===== config.mk =====
export PLATFORM = ihp-sg13g2
export DESIGN_NAME = i2c_slave_regfile
export DESIGN_NICKNAME = d
export VERILOG_FILES = /design/src/rtl/i2c_slave_regfile.sv
export SDC_FILE = /design/constraint.sdc
export NUM_CORES = 1
export LEC_CHECK = 0
export BUFFER_PORTS_ARGS = -buffer_cell sg13g2_buf_2
export CORE_ASPECT_RATIO = 0.75
export CORE_MARGIN = 35
export CORE_UTILIZATION = 62
export CTS_CLUSTER_SIZE = 6
export DETAILED_ROUTE_END_ITERATION = 8
export PLACE_DENSITY = 0.82
export SLEW_MARGIN = 30
export SYNTH_ARGS = -nofsm -noshare
export SYNTH_HDL_FRONTEND = slang
export SYNTH_SLANG_ARGS = --single-unit

===== constraint.sdc =====
create_clock -name clk -period 1.6 [get_ports clk]
set_input_delay 0.32 -clock clk [delete_from_list [all_inputs] [get_ports clk]]
set_output_delay 0.32 -clock clk [all_outputs]
set_load 0.005 [all_outputs]

===== src/rtl/i2c_slave_regfile.sv =====
`timescale 1ns/1ps
// I2C target exposing a 2**AW x 8 register file with auto-incrementing pointer; host port reads with 1-cycle latency.
// Pad events are seen 2+FILT clk late; no clock stretching, so the target never holds off the master.
module i2c_slave_regfile #(
  parameter logic [6:0] SLAVE_ADDR = 7'h50,
  parameter int         AW         = 4,
  parameter int         FILT       = 3
) (
  input  logic          clk,
  input  logic          reset_n,
  input  logic          scl_pad_i,
  input  logic          sda_pad_i,
  output logic          sda_pad_o,
  output logic          sda_padoen_o,
  input  logic [AW-1:0] host_addr,
  input  logic [7:0]    host_wdata,
  input  logic          host_we,
  output logic [7:0]    host_rdata,
  output logic          i2c_wr_valid,
  output logic [AW-1:0] i2c_wr_addr,
  output logic [7:0]    i2c_wr_data,
  output logic          busy
);

  localparam logic [3:0] IDLE      = 4'd0;
  localparam logic [3:0] ADDR      = 4'd1;
  localparam logic [3:0] ADDR_ACK  = 4'd2;
  localparam logic [3:0] PTR       = 4'd3;
  localparam logic [3:0] PTR_ACK   = 4'd4;
  localparam logic [3:0] WDATA     = 4'd5;
  localparam logic [3:0] WDATA_ACK = 4'd6;
  localparam logic [3:0] RDATA     = 4'd7;
  localparam logic [3:0] RACK      = 4'd8;
  localparam logic [3:0] IGNORE    = 4'd9;

  localparam int CW = (FILT > 2) ? $clog2(FILT) : 1;

  logic [1:0]    scl_sync, sda_sync;
  logic [CW-1:0] scl_cnt, sda_cnt;
  logic          scl_f, sda_f, scl_d, sda_d;
  logic          scl_rise, scl_fall, start_det, stop_det;
  logic [3:0]    state, bit_cnt;
  logic [7:0]    shreg, rx_byte, rd_byte;
  logic [AW-1:0] ptr;
  logic          rw, mack, sda_oe_n, commit;
  logic [7:0]    regs [2**AW];

  always_ff @(posedge clk or negedge reset_n) begin
    if (!reset_n) begin
      scl_sync <= 2'b11;
      sda_sync <= 2'b11;
    end else begin
      scl_sync <= {scl_sync[0], scl_pad_i};
      sda_sync <= {sda_sync[0], sda_pad_i};
    end
  end

  // A new level is accepted only after FILT consecutive cycles that disagree with the current one.
  always_ff @(posedge clk or negedge reset_n) begin
    if (!reset_n) begin
      scl_f   <= 1'b1;
      scl_cnt <= '0;
    end else if (scl_sync[1] == scl_f) begin
      scl_cnt <= '0;
    end else if (scl_cnt == CW'(FILT - 1)) begin
      scl_f   <= scl_sync[1];
      scl_cnt <= '0;
    end else begin
      scl_cnt <= scl_cnt + 1'b1;
    end
  end

  always_ff @(posedge clk or negedge reset_n) begin
    if (!reset_n) begin
      sda_f   <= 1'b1;
      sda_cnt <= '0;
    end else if (sda_sync[1] == sda_f) begin
      sda_cnt <= '0;
    end else if (sda_cnt == CW'(FILT - 1)) begin
      sda_f   <= sda_sync[1];
      sda_cnt <= '0;
    end else begin
      sda_cnt <= sda_cnt + 1'b1;
    end
  end

  always_ff @(posedge clk or negedge reset_n) begin
    if (!reset_n) begin
      scl_d <= 1'b1;
      sda_d <= 1'b1;
    end else begin
      scl_d <= scl_f;
      sda_d <= sda_f;
    end
  end

  assign scl_rise  = scl_f & ~scl_d;
  assign scl_fall  = ~scl_f & scl_d;
  assign start_det = scl_f & scl_d & sda_d & ~sda_f;
  assign stop_det  = scl_f & scl_d & ~sda_d & sda_f;
  assign rx_byte   = {shreg[6:0], sda_f};
  assign rd_byte   = regs[ptr];
  assign commit    = scl_rise & ~start_det & ~stop_det & (state == WDATA) & (bit_cnt == 4'd7);

  assign sda_pad_o    = 1'b0;
  assign sda_padoen_o = sda_oe_n;

  always_ff @(posedge clk or negedge reset_n) begin
    if (!reset_n) begin
      state        <= IDLE;
      bit_cnt      <= 4'd0;
      shreg        <= 8'h00;
      ptr          <= '0;
      rw           <= 1'b0;
      mack         <= 1'b1;
      sda_oe_n     <= 1'b1;
      busy         <= 1'b0;
      i2c_wr_valid <= 1'b0;
      i2c_wr_addr  <= '0;
      i2c_wr_data  <= 8'h00;
    end else begin
      i2c_wr_valid <= 1'b0;
      if (commit) begin
        i2c_wr_valid <= 1'b1;
        i2c_wr_addr  <= ptr;
        i2c_wr_data  <= rx_byte;
      end
      if (start_det) begin
        state    <= ADDR;
        bit_cnt  <= 4'd0;
        busy     <= 1'b0;
        sda_oe_n <= 1'b1;
      end else if (stop_det) begin
        state    <= IDLE;
        busy     <= 1'b0;
        sda_oe_n <= 1'b1;
      end else if (scl_rise) begin
        case (state)
          ADDR, PTR, WDATA: if (bit_cnt != 4'd8) begin
            shreg   <= rx_byte;
            bit_cnt <= bit_cnt + 4'd1;
            if (commit) ptr <= ptr + 1'b1;
          end
          RDATA:   if (bit_cnt != 4'd8) bit_cnt <= bit_cnt + 4'd1;
          RACK:    mack <= sda_f;
          default: ;
        endcase
      end else if (scl_fall) begin
        case (state)
          ADDR: if (bit_cnt == 4'd8) begin
            bit_cnt <= 4'd0;
            if (shreg[7:1] == SLAVE_ADDR) begin
              state    <= ADDR_ACK;
              rw       <= shreg[0];
              sda_oe_n <= 1'b0;
              busy     <= 1'b1;
            end else begin
              state <= IGNORE;
            end
          end
          PTR: if (bit_cnt == 4'd8) begin
            bit_cnt  <= 4'd0;
            ptr      <= shreg[AW-1:0];
            sda_oe_n <= 1'b0;
            state    <= PTR_ACK;
          end
          WDATA: if (bit_cnt == 4'd8) begin
            bit_cnt  <= 4'd0;
            sda_oe_n <= 1'b0;
            state    <= WDATA_ACK;
          end
          PTR_ACK, WDATA_ACK: begin
            sda_oe_n <= 1'b1;
            state    <= WDATA;
          end
          RDATA: if (bit_cnt == 4'd8) begin
            sda_oe_n <= 1'b1;
            state    <= RACK;
          end else begin
            shreg    <= {shreg[6:0], 1'b0};
            sda_oe_n <= shreg[6];
          end
          // ADDR_ACK (read) and RACK (master ACK) both start the next outgoing byte here.
          ADDR_ACK, RACK: begin
            if ((state == ADDR_ACK && !rw)) begin
              sda_oe_n <= 1'b1;
              state    <= PTR;
            end else if (state == RACK && mack) begin
              state <= IGNORE;
            end else begin
              shreg    <= rd_byte;
              sda_oe_n <= rd_byte[7];
              ptr      <= ptr + 1'b1;
              bit_cnt  <= 4'd0;
              state    <= RDATA;
            end
          end
          default: ;
        endcase
      end
    end
  end

  // The I2C commit is applied after the host write so it wins a same-register collision.
  always_ff @(posedge clk or negedge reset_n) begin
    if (!reset_n) begin
      for (int i = 0; i < 2**AW; i++) regs[i] <= 8'h00;
      host_rdata <= 8'h00;
    end else begin
      if (host_we) regs[host_addr] <= host_wdata;
      if (commit)  regs[ptr] <= rx_byte;
      host_rdata <= regs[host_addr];
    end
  end

endmodule

After elaboration in Yosys (flattened, before gate mapping)
Cells that the tools add are included.

Reductions and logical operators: 31. $add $sub $neg: 4. Mux-type cells: 76. Bitwise operators: 22. Magnitude comparators: 4. Equal/unequal tests: 37.

Operators with widths (number): $bwmux W128 (2); $mux W128 (2); $mux W4 (28); $mux W8 (13); $bmux W8 S4 (2); $demux W8 S4 (2); $ne A4 B4 Y1 const B (7); $pmux W4 S6 (1); $reduce_and A7 Y1 (3); $reduce_bool A3 Y1 (7); $eq A4 B3 Y1 const B (5); $mux W1 (18); $pmux W4 S2 (2); $pmux W8 S2 (1); $ne A3 B3 Y1 const B (4); $and A1 B1 Y1 (11); $ge A5 B5 Y1 const B (2); $lt A5 B1 Y1 const B (2); $not A4 Y5 (2); $reduce_and A10 Y1 (1); $not A1 Y1 (9); $reduce_and A9 Y1 (1); $add A4 B1 Y4 const B (2); $eq A4 B2 Y1 const B (2); 28 further kinds (45).

Logic and storage cells: 210. Output and inout port bits: 24. Input port bits: 17. Register bits after elaboration: 185.

Longest topological paths before layout
Gate-level depths: netlist of the first run.

Depth in word-level cells: 12. Mapped depth: 13. Gate-level depth less buffers: 7.

Worst setup path before layout of the first run
No wires, ideal clock.

Kind: input to register. Start: in host_addr[0]. End: reg host_rdata[0]. Path slack: 140 ps. Required time: 1476 ps. Data arrival time: 1336 ps. Path buffers: 2. Cell stages on the path: 4. Setup time: 124 ps. Cell sequence: buf_1 > buf_1 > mux4_1 > mux4_1.

Cells in the longest elaborated chain, start to end: 4.

Ends and longest elaborated chain: start, declared (line 15) `input logic [AW-1:0] host_addr,`; $not A4 Y5 (not written as such) (line 212) `host_rdata <= regs[host_addr];`; $bmux W8 S4 (line 212); $mux W8 (not written as such) (2 in series) (line 212); end signal, assigned (line 212); end, declared (line 18) `output logic [7:0] host_rdata,`.

No other way between the ends. The select of a mux whose other input is x is not followed. A chain may end at the register's enable or synchronous reset.

Final worst setup path of the first run
Start: reg state[3]. End: reg regs[108] (netlist bit).

Cells in the longest elaborated chain, start to end: 4.

Ends and longest elaborated chain: start, declared (line 42) `logic [3:0] state, bit_cnt;`; start signal, assigned (line 110) `state <= IDLE;`; start signal, assigned (line 129) `state <= ADDR;`; start signal, assigned (line 134) `state <= IDLE;`; $eq A4 B3 Y1 (line 103) `assign commit = scl_rise & ~start_det & ~stop_det & (state == WDATA) & (bit_cnt == 4'd7);`; $and A1 B1 Y1 (2 in series) (line 103); $mux W128 (line 211) `if (commit) regs[ptr] <= rx_byte;`; end signal, assigned by index (line 210) `if (host_we) regs[host_addr] <= host_wdata;`; end signal, assigned by index (line 211); end, declared (line 46) `logic [7:0] regs [2**AW];`.

No other way between the ends.

==> summary.md, run 1 <==
| Metric | Value |
|---|---|
| Cells after synthesis | `1,046` |
| Pleak | `0.717 uW` |
| Synth area leader | `dfrbpq_1` |
| XOR/XNOR share of the synthesized area | `0.287%` |
| Initial Util | `64.2%` |
| Tmin final | `1530 ps` |
| Critical Path Start | `state[3]` |
| CTS tree | `built` |
| FMAX | `652 MHz` |
| Area growth syn-to-layout | `13.3%` |
| Mapped Area | `20,200 um2` |
| Core area | `31,500 um2` |
| Layout Nets | `1,241` |
| CTS H-tree lvls | `5` |
| Design Area, Final | `22,900 um2` |
| Routability congestion estimate | `0.504` |
| Largest net degree at the start of global routing | `17` |
| IO Count | `41` |
| Final setup viols | `0` |
| Die Y-Extent | `226 um` |
| Starting DRT DRC Count | `657` |
| Tot Pwr | `15,900 uW` |
| Detailed Place HPWL | `33.1 mm` |
| Synth Area per Inst | `19.3 um2` |
| Setup TNS | `0 ps` |
| Worst IR drop on VDD | `6.75 mV` |
| CTS sink count | `185` |
| Critical Path Fanout Max | `7` |
| Crit. End Element | `flop` |
| Clk buf depth | `3` |
| Via count | `8,780` |
| Std-Cell Rows | `40` |
| Wire per inst | `35.6 um` |
| First-pass GRT wire length | `65.7 mm` |
| Initial antenna violation count | `0` |
| Worst r2r src | `state[3]` |
| Sequential area share after synthesis | `44.8%` |
| Outcome | `complete, but fails checks` |
| Complex-gate fraction of the synthesized area | `9.59%` |
| Failing checks | `max-fanout violations` |
| Most Used Layer, Global Route | `Metal2` |
| Tap cells | `0` |
| Slew margin rel. | `82.0%` |
| GR Util Metal4 | `0.0741%` |
| Post-route non-filler standard cell count | `1,229` |
| Placed Instance Area | `21,200 um2` |
| Critical Path AT | `1780 ps` |
| Hold Path Origin | `sda_pad_i` |
| Commonest cells after routing, fill and taps aside | `dfrbpq_1, mux2_1, buf_1` |
| Final Cycle Share | `95.8%` |
| Critical path type | `flop to flop` |
| Die extent in x | `279 um` |
| Worst Skew | `5.60 ps` |
| Max-fanout violation count | `1` |
| Inserted Clock Buffers | `49` |
| GR Metal3 Demand/Resource | `15.4%` |
| Overflow after GRT | `0` |
| Final slew viol count | `0` |
| Top cells by area, synth | `dfrbpq_1, mux4_1, mux2_1` |
| Clock Pin Slew Worst Setup and Hold Paths | `30 ps` |
| Worst skew pair latency | `370 ps` |
| Simple-gate area share of the yosys netlist | `12.1%` |
| MaxCap Viol Count | `0` |
| Share of layout cells above drive strength 1 | `13.8%` |
| GRT Overall Usage | `8.92%` |
| Netlist cell types | `35` |
| Post-Route WL | `43.7 mm` |
| PortBufs | `39` |
| DRT antenna net count | `0` |
| Mux share of post-synthesis cell area | `27.4%` |
| Final hold violations | `0` |
| Synth Register Bits | `185` |
| Die area | `63,100 um2` |
| Post-CTS Hold Buffers | `0` |
| Pre-antenna DRT Iters | `5` |
| Slew @ Worst Pin | `451 ps` |
| Metal2 usage | `20.7%` |
| Commonest non-fill, non-tap cell in the layout | `dfrbpq_1` |
| Via density | `7.14` |
| WP data required | `1850 ps` |
| CTS root buffer | `buf_8` |
| Worst Hold Class | `primary input to flop` |
| DRC violations left | `0` |
| Yosys top cell area share | `44.8%` |
| Largest family of logic cells by synthesized area | `multiplexers` |
| Critical Path Start Type | `flop` |
| Pwr Density | `692 nW/um2` |
| YS warnings | `1` |
| Ant diodes | `0` |
| Syn Nets | `1,063` |
| Placed insts | `1,166` |
| Number of global-route vias before repair | `8,871` |
[synthesized netlist by cell type (all sizes together)]
master / number
nor2b: 62
nand4: 9
mux4: 74
nor3: 11
nand2: 66
o21ai: 66
and4: 2
a21o: 5
inv: 16
dfrbpq: 185
and2: 11
a221oi: 4
or4: 1
or3: 1
nand3b: 4
a21oi: 120
nor4: 5
xnor2: 3
or2: 4
mux2: 150
nand3: 7
buf: 123
a22oi: 12
xor2: 1
nor2: 87
tielo: 1
nand2b: 16
[worst max-delay path, stage by stage (launching register included)]
cell and delay [ps]:
dfrbpq_1 250, nand2b_1 130, or4_1 230, buf_2 120
nor4_2 140, buf_2 140, nand2_1 80, buf_1 150
mux2_1 170
[routing by layer]
layer	wire [um]	vias up
Metal1	-	4319
Metal2	21600	4146
Metal3	20500	305
Metal4	1560	10
Metal5	60	-
[flip-flops by register name, summed over array words and instances (netlist names), 2 cells and up]
name,cells
regs,128
host_rdata,8
i2c_wr_data,8
shreg,8
bit_cnt,4
i2c_wr_addr,4
ptr,4
state,4
scl_cnt,2
scl_sync,2
sda_cnt,2
sda_sync,2
[where the power goes]
| part | switching, uW | internal (uW) | total (uW) |
|---|---|---|---|
| Sequential | 645 | 7600 | 8240 |
| Combinational | 1550 | 1600 | 3140 |
| Clock | 1500 | 2980 | 4480 |
[per-stage QoR]
stage / hold WS (ps) / util (%) / setup WS [ps]
finish: 49.1 / 72.7 / 66.9
global route: 21.3 / 72.7 / -4.99
CTS: 23.8 / 72.4 / 54.8
detailed placement: 185 / 67.5 / 83.5
global placement: 184 / 67.4 / 130
floorplan: 184 / - / 140
[what timing repair did]
action | CTS | global route
gates resized for setup | 0 | 21
setup buffers | 0 | 7
setup endpoints to repair | 0 | 96
[final timing paths]
kind,to,slack (ps),cells past startpoint
worst max-delay path,regs[108],70,8
worst min-delay path,sda_sync[0],50,2
worst max register to register,regs[108],70,8
worst min register to register,sda_sync[1],190,0
max in group asynchronous,sda_f,780,4
min in group asynchronous,regs[90],400,2
[cells by family (layout without fill, tap and decap cells)]
| group | count (synthesis) | in the layout |
|---|---|---|
| AOI/OAI and AO/OA | 207 | 207 |
| xor gates and xnor gates | 4 | 4 |
| buffers and inverters | 139 | 322 |
| DFF | 185 | 185 |
| muxes | 224 | 224 |
| other | 1 | 1 |
| and+or+nand+nor | 286 | 286 |
[area by class of cell]
cell class	instances	area [um2]
Sequential cell	185	9060
Clock buffer	49	1500
Timing Repair Buffer	250	2210
Multi-Input combinational cell	721	9990
Fill cell	1311	8590
Clock inverter	7	38.1
Inverter	16	92.5
Tie cell	1	7.26
Power figures use the tool's default switching activity.
==> run 2: changes to the inputs <==
--- a/config.mk
+++ b/config.mk
@@ -5,9 +5,10 @@
 export SDC_FILE = /design/constraint.sdc
 export NUM_CORES = 1
 export LEC_CHECK = 0
+export ABC_AREA = 1
 export BUFFER_PORTS_ARGS = -buffer_cell sg13g2_buf_2
 export CORE_ASPECT_RATIO = 0.75
-export CORE_MARGIN = 35
+export CORE_MARGIN = 20
 export CORE_UTILIZATION = 62
 export CTS_CLUSTER_SIZE = 6
 export DETAILED_ROUTE_END_ITERATION = 8
==> run 2 against run 1 <==
  * The flow still finishes with violations (max-fanout violations)
  * Critical path depth is 2 higher
  * Power up 7.0%
  * Flip-flop and latch count did not move
  * Fmax rose by 2.7%
  * Synthesized area fell by 0.23%
  * Final cell count rose by 40%
  * Combinational power rose by 30%
  * First-iteration DRC count increased by 75%
  * Via count rose by 38%
  * Count of clock-buffer cells in the layout unchanged
  * Register-to-register slack improved by 40 ps
  * Clock skew up 1.1 ps
==> summary.md, run 2 <==
| Metric | Value |
|---|---|
| Std-Cell Rows | `40 (unchanged)` |
| Critical Path Fanout Max | `8 (+1)` |
| Worst IR drop on VDD | `9.83 mV (+46%)` |
| CTS tree | `built` |
| IO Count | `41 (unchanged)` |
| Commonest cells after routing, fill and taps aside | `nand2_1, nor2_1, dfrbpq_1` |
| Synth area leader | `dfrbpq_1` |
| Detailed Place HPWL | `42.7 mm (+29%)` |
| Critical Path AT | `1750 ps (-30 ps)` |
| PortBufs | `39 (unchanged)` |
| Cells after synthesis | `1,520 (+45%)` |
| Inserted Clock Buffers | `49 (unchanged)` |
| Largest net degree at the start of global routing | `17 (unchanged)` |
| Ant diodes | `0 (unchanged)` |
| Pwr Density | `742 nW/um2 (+7.2%)` |
| Number of global-route vias before repair | `11,200 (+27%)` |
| Syn Nets | `1,537 (+45%)` |
| Core area | `31,400 um2 (-0.23%)` |
| Initial antenna violation count | `0 (unchanged)` |
| Die Y-Extent | `196 um (-13%)` |
| First-pass GRT wire length | `82.4 mm (+25%)` |
| Setup TNS | `0 ps (unchanged)` |
| Clock Pin Slew Worst Setup and Hold Paths | `30 ps (about the same)` |
| Crit. End Element | `flop` |
| Worst skew pair latency | `380 ps (about the same)` |
| Hold Slack | `52.0 ps (+2.89 ps)` |
| Final setup viols | `0 (unchanged)` |
| Yosys top cell area share | `44.9% (+0.11 points)` |
| CTS H-tree lvls | `5 (unchanged)` |
| Die extent in x | `248 um (-11%)` |
| Post-placement worst setup slack | `32.5 ps (-51.0 ps)` |
| Die area | `48,700 um2 (-23%)` |
| Area growth syn-to-layout | `13.3% (about the same)` |
| Post-route non-filler standard cell count | `1,725 (+40%)` |
| Worst Hold Class | `primary input to flop` |
| Top cells by area, synth | `dfrbpq_1, nand2_1, nor2_1` |
| MaxCap Viol Count | `0 (unchanged)` |
| RSZ-0062 raised after global routing | `no` |
| Pre-antenna DRT Iters | `5 (unchanged)` |
| Overflow after GRT | `0 (unchanged)` |
| YS warnings | `1 (unchanged)` |
| Largest register FFs | `128 (unchanged)` |
| Final slew viol count | `0 (unchanged)` |
| Synth Register Bits | `185 (unchanged)` |
| FMAX | `670 MHz (+2.7%)` |
| Mapped Area | `20,200 um2 (-0.23%)` |
| DRC violations left | `0 (unchanged)` |
| Via count | `12,100 (+38%)` |
| Tmin final | `1490 ps (-39.6 ps)` |
| Sequential area share after synthesis | `44.9% (+0.11 points)` |
| Outcome | `complete, but fails checks` |
| Starting DRT DRC Count | `1,149 (+75%)` |
| GRT Overall Usage | `14.9% (+5.9 points)` |
| Max-fanout violation count | `1 (unchanged)` |
| Register with the most flip-flops | `regs` |
| Pleak | `0.658 uW (-8.2%)` |
| Worst Skew | `6.69 ps (+1.09 ps)` |
| Initial Util | `64.2% (about the same)` |
| Post-Route WL | `55.6 mm (+27%)` |
| Most common cell in the netlist | `nand2_1` |
| Setup WS post-layout | `106 ps (+39.6 ps)` |
| Share of layout cells above drive strength 1 | `11.4% (-2.5 points)` |
| WP data required | `1860 ps (about the same)` |
| Clk buf depth | `3 (unchanged)` |
| Final hold violations | `0 (unchanged)` |
| Wire per inst | `32.2 um (-9.4%)` |
| DRT antenna net count | `0 (unchanged)` |
| Layout Nets | `1,737 (+40%)` |
| Routability congestion estimate | `0.637 (+26%)` |
| Post-CTS Hold Buffers | `0 (unchanged)` |
| Synth Flop Type | `dfrbpq_1` |
| Slew @ Worst Pin | `399 ps (-51.8 ps)` |
| Tap cells | `0 (unchanged)` |
| CTS root buffer | `buf_8` |
| Synth top cells by count | `nand2_1, nor2_1, dfrbpq_1` |
| Commonest non-fill, non-tap cell in the layout | `nand2_1` |
| Failing checks | `max-fanout violations` |
| Synth Area per Inst | `13.3 um2 (-31%)` |
| Critical path type | `flop to flop` |
| Slew margin rel. | `84.1% (+2.1 points)` |
| CTS sink count | `185 (unchanged)` |
| Placed insts | `1,658 (+42%)` |
| Via density | `7.01 (-1.9%)` |
| Netlist cell types | `26 (-26%)` |
| Critical Path Start Type | `flop` |
| Placed Instance Area | `21,200 um2 (-0.32%)` |
| Final Cycle Share | `93.3% (-2.5 points)` |
| Design Area, Final | `22,900 um2 (-0.19%)` |
-- run 2: worst paths after layout --
check | startpoint | to | slack (ps) | depth (start not counted)
setup / recovery | ptr[0] | shreg[4] | 110 | 10
hold / removal | scl_pad_i | scl_sync[0] | 50 | 2
setup reg to reg | ptr[0] | shreg[4] | 110 | 10
hold reg to reg | scl_sync[0] | scl_sync[1] | 190 | 0
max in group asynchronous | reset_n | regs[86] | 820 | 3
min in group asynchronous | reset_n | busy | 390 | 2
-- run 2: area by class of cell --
cell class	count	area [um2]
sequential	185	9070
tie	1	7.26
timing repair buffer	251	2110
clock inverter	7	38.1
clock buffer	49	1500
multi-input combinational	1126	9530
fill	1544	8560
inverter	106	611
-- run 2: cells by family after synthesis --
group	after synthesis	share of synthesized area [%]
AND/OR/NAND/NOR	758	29.5
buffers and inverters	208	7.94
other	1	0.0360
flip-flops	185	44.9
XOR/XNOR	2	0.144
AO/OA/AOI/OAI	366	17.4
-- run 2: metal layers --
metal / GRT usage [%] / wire (um) / vias to the layer above / share of wire [%]
Metal1: - / - / 5613 / -
Metal2: 32.5 / 22600 / 5507 / 41
Metal5: 0.817 / 1230 / - / 2.2
Metal4: 1.14 / 5790 / 86 / 10
Metal3: 25.7 / 26000 / 883 / 47
-- run 2: what timing repair did --
action                     in CTS  in global routing
setup endpoints to repair       1                 57
setup buffers                   0                 11
pin swaps                       0                  3
resized for setup               1                 19
-- run 2: worst max-delay path, cell delays in order, from the launching register on --
cell      delay, ps
dfrbpq_2        230
buf_1           130
nor2_1           60
buf_2           140
buf_1           160
a22oi_1         140
a21oi_1         100
nor2_1          110
nand3_1         150
nand2_1          90
nand2_1          60
-- run 2: where the power goes --
part,switching (uW),internal (uW)
Combinational,2770,1300
Sequential,771,7640
Clock,1510,2980
Total,5050,11900
-- run 2: per-stage QoR --
step / power, uW / utilization, %
2_1_floorplan: 10600 / -
3_3_place_gp: 12200 / 67.4
3_5_place_dp: 12300 / 67.4
4_1_cts: 16800 / 72.3
5_1_grt: 17500 / 72.8
6_report: 17000 / 72.8
==> run 3: changes to the inputs <==
--- a/config.mk
+++ b/config.mk
@@ -9,10 +9,9 @@
 export BUFFER_PORTS_ARGS = -buffer_cell sg13g2_buf_2
 export CORE_ASPECT_RATIO = 0.75
 export CORE_MARGIN = 20
-export CORE_UTILIZATION = 62
+export CORE_UTILIZATION = 35
 export CTS_CLUSTER_SIZE = 6
 export DETAILED_ROUTE_END_ITERATION = 8
-export PLACE_DENSITY = 0.82
 export SLEW_MARGIN = 30
 export SYNTH_ARGS = -nofsm -noshare
 export SYNTH_HDL_FRONTEND = slang
==> run 3 against run 2 <==
  * The run still ends with max-fanout violations unresolved
  * Via count is 4.8% lower
  * Worst hold slack better by 3.2 ps
  * Register-to-register slack worse by 20 ps
  * Critical path depth is 2 higher
  * Clock power hardly changed
  * Critical endpoint is now regs[10]
  * Non-clock buffer count is 12 lower
  * Wire length is 2.6% higher
==> summary.md, run 3 (synthesis results as in run 2) <==
| Metric | Value |
|---|---|
| Outcome | `complete, but fails checks` |
| Failing checks | `max-fanout violations` |
| WP data required | `1840 ps (-20 ps)` |
| Critical path type | `flop to flop` |
| Initial Util | `35.7% (-29 points)` |
| First-pass GRT wire length | `83.5 mm (+1.4%)` |
| DRC violations left | `0 (unchanged)` |
| RR Endpoint | `regs[10]` |
| CTS sink count | `185 (unchanged)` |
| Critical Path Start Type | `flop` |
| Tot Pwr | `16,900 uW (-0.20%)` |
| Critical-path top delay cell | `nor3_1` |
| Share of layout cells above drive strength 1 | `12.0% (+0.60 points)` |
| Area growth syn-to-layout | `13.0%` |
| Layout Nets | `1,725 (-0.69%)` |
| Max-fanout violation count | `1 (unchanged)` |
| Overflow after GRT | `0 (unchanged)` |
| GRT Overall Usage | `9.33% (-5.5 points)` |
| Slew @ Worst Pin | `428 ps (+28.9 ps)` |
| Hold Path Origin | `scl_pad_i` |
| Die Y-Extent | `248 um (+26%)` |
| Pleak | `2.21 uW (+240%)` |
| Inserted Clock Buffers | `49 (unchanged)` |
| Worst Path Buf+Inv | `4 (+1)` |
| FMAX | `660 MHz (-1.4%)` |
| MaxCap Viol Count | `0 (unchanged)` |
| Clock Pin Slew Worst Setup and Hold Paths | `30 ps (about the same)` |
| Pre-antenna DRT Iters | `4 (-1)` |
| Reg2Reg Depth | `12 (+2)` |
| Largest net degree at the start of global routing | `17 (unchanged)` |
| Die extent in x | `317 um (+28%)` |
| Commonest non-fill, non-tap cell in the layout | `nand2_1` |
| Final Cycle Share | `94.6% (+1.3 points)` |
| Largest register FFs | `128 (unchanged)` |
| Via density | `6.72 (-4.1%)` |
| Pwr Density | `743 nW/um2 (about the same)` |
| Hold Path End | `scl_sync[0]` |
| Final setup viols | `0 (unchanged)` |
| CTS root buffer | `buf_8` |
| Worst Hold Class | `primary input to flop` |
| DRT antenna net count | `0 (unchanged)` |
| Detailed Place HPWL | `44.3 mm (+3.8%)` |
| Std-Cell Rows | `54 (+35%)` |
| Crit-path leading delay family | `simple AND/OR/NAND/NOR gates` |
| Die area | `78,700 um2 (+61%)` |
| Worst r2r src | `bit_cnt[1]` |
| Worst path cell trace | `nand2_2 -> inv_2 -> nand2_1 -> nor2_2 -> nand3_1 -> buf_8 -> inv_2 -> nand2_1 -> nor3_1 -> buf_8 -> nor2_1 -> a21oi_1` |
| Crit path largest cell delay | `240 ps (about the same)` |
| Routability congestion estimate | `0.570 (-11%)` |
| Final hold violations | `0 (unchanged)` |
| Worst IR drop on VDD | `45.5 mV (+360%)` |
| Crit. End Element | `flop` |
| Clk buf depth | `3 (unchanged)` |
| CTS tree | `built` |
| IO Count | `41 (unchanged)` |
| Number of global-route vias before repair | `11,300 (+0.58%)` |
| Placed insts | `1,656 (-0.12%)` |
| Initial antenna violation count | `0 (unchanged)` |
| Post-route non-filler standard cell count | `1,713 (-0.70%)` |
| Post-Route WL | `57.0 mm (+2.6%)` |
| Critical Path Start | `bit_cnt[1]` |
| Core area | `56,500 um2 (+80%)` |
| Starting DRT DRC Count | `920 (-20%)` |
| Final slew viol count | `0 (unchanged)` |
| Critical Path AT | `1760 ps (about the same)` |
| Commonest cells after routing, fill and taps aside | `nand2_1, nor2_1, dfrbpq_1` |
| Worst Skew | `6.61 ps (-0.0824 ps)` |
| Worst Hold Depth | `2 (unchanged)` |
| CTS H-tree lvls | `5 (unchanged)` |
| Critical Path Fanout Max | `8 (unchanged)` |
| Slew margin rel. | `82.9% (-1.2 points)` |
| Ant diodes | `0 (unchanged)` |
| Finished Core Util | `40.3% (-32 points)` |
| Worst skew pair latency | `380 ps (about the same)` |
| Register with the most flip-flops | `regs` |
| Via count | `11,500 (-4.8%)` |
| Tmin final | `1510 ps (+20.6 ps)` |
| Wire per inst | `33.3 um (+3.3%)` |
| Post-CTS Hold Buffers | `0 (unchanged)` |
| PortBufs | `39 (unchanged)` |
| Tap cells | `0 (unchanged)` |
| Reg-to-reg slack, setup | `90 ps (-20 ps)` |
-- run 3: changes by cell type in the layout (fill, tap and decap cells not counted), sizes merged --
cell	before	now
buf	300	288
-- run 3: timing repair --
action,CTS,global route
setup buffers,0,1
setup endpoints to repair,0,80
gates resized for setup,0,17
-- run 3: area by class of cell --
class	count	area, um2
sequential	185	9060
tie	1	7.26
inverter	106	611
clock buffer	49	1500
multi-input combinational	1126	9530
fill	3633	33700
clock inverter	7	38.1
timing repair buffer	239	2050
-- run 3: worst max path at each step --
stage                                to  slack [ps]  depth (start not counted)
after floorplan                regs[96]         320                         13
after global placement    host_rdata[6]          20                          8
after detailed placement  host_rdata[6]          -1                          8
after CTS                      regs[44]          40                         13
after global routing          regs[112]         -20                         13
final                          regs[10]          90                         12
-- run 3: stage by stage --
stage	setup WS, ps	instance area (um2)	hold slack, ps	setup TNS, ps
2_1_floorplan	315	20200	184	0
3_3_place_gp	15.8	21200	185	0
3_5_place_dp	-1.02	21200	184	-1.02
4_1_cts	41.6	22700	36.3	0
5_1_grt	-17.4	22800	31.6	-48.3
6_report	85.9	22800	55.2	0
-- run 3: power breakdown --
| part | internal [uW] | switching [uW] | total (uW) |
|---|---|---|---|
| registers | 7630 | 781 | 8410 |
| clock network | 2980 | 1530 | 4510 |
| logic | 1270 | 2750 | 4010 |
-- run 3: metal layers --
layer	routed length, um	GRT usage (%)	vias up
Metal4	3780	0.436	49
Metal5	601	0.211	-
Metal3	29100	17.3	576
Metal1	-	-	5584
Metal2	23500	19.5	5304
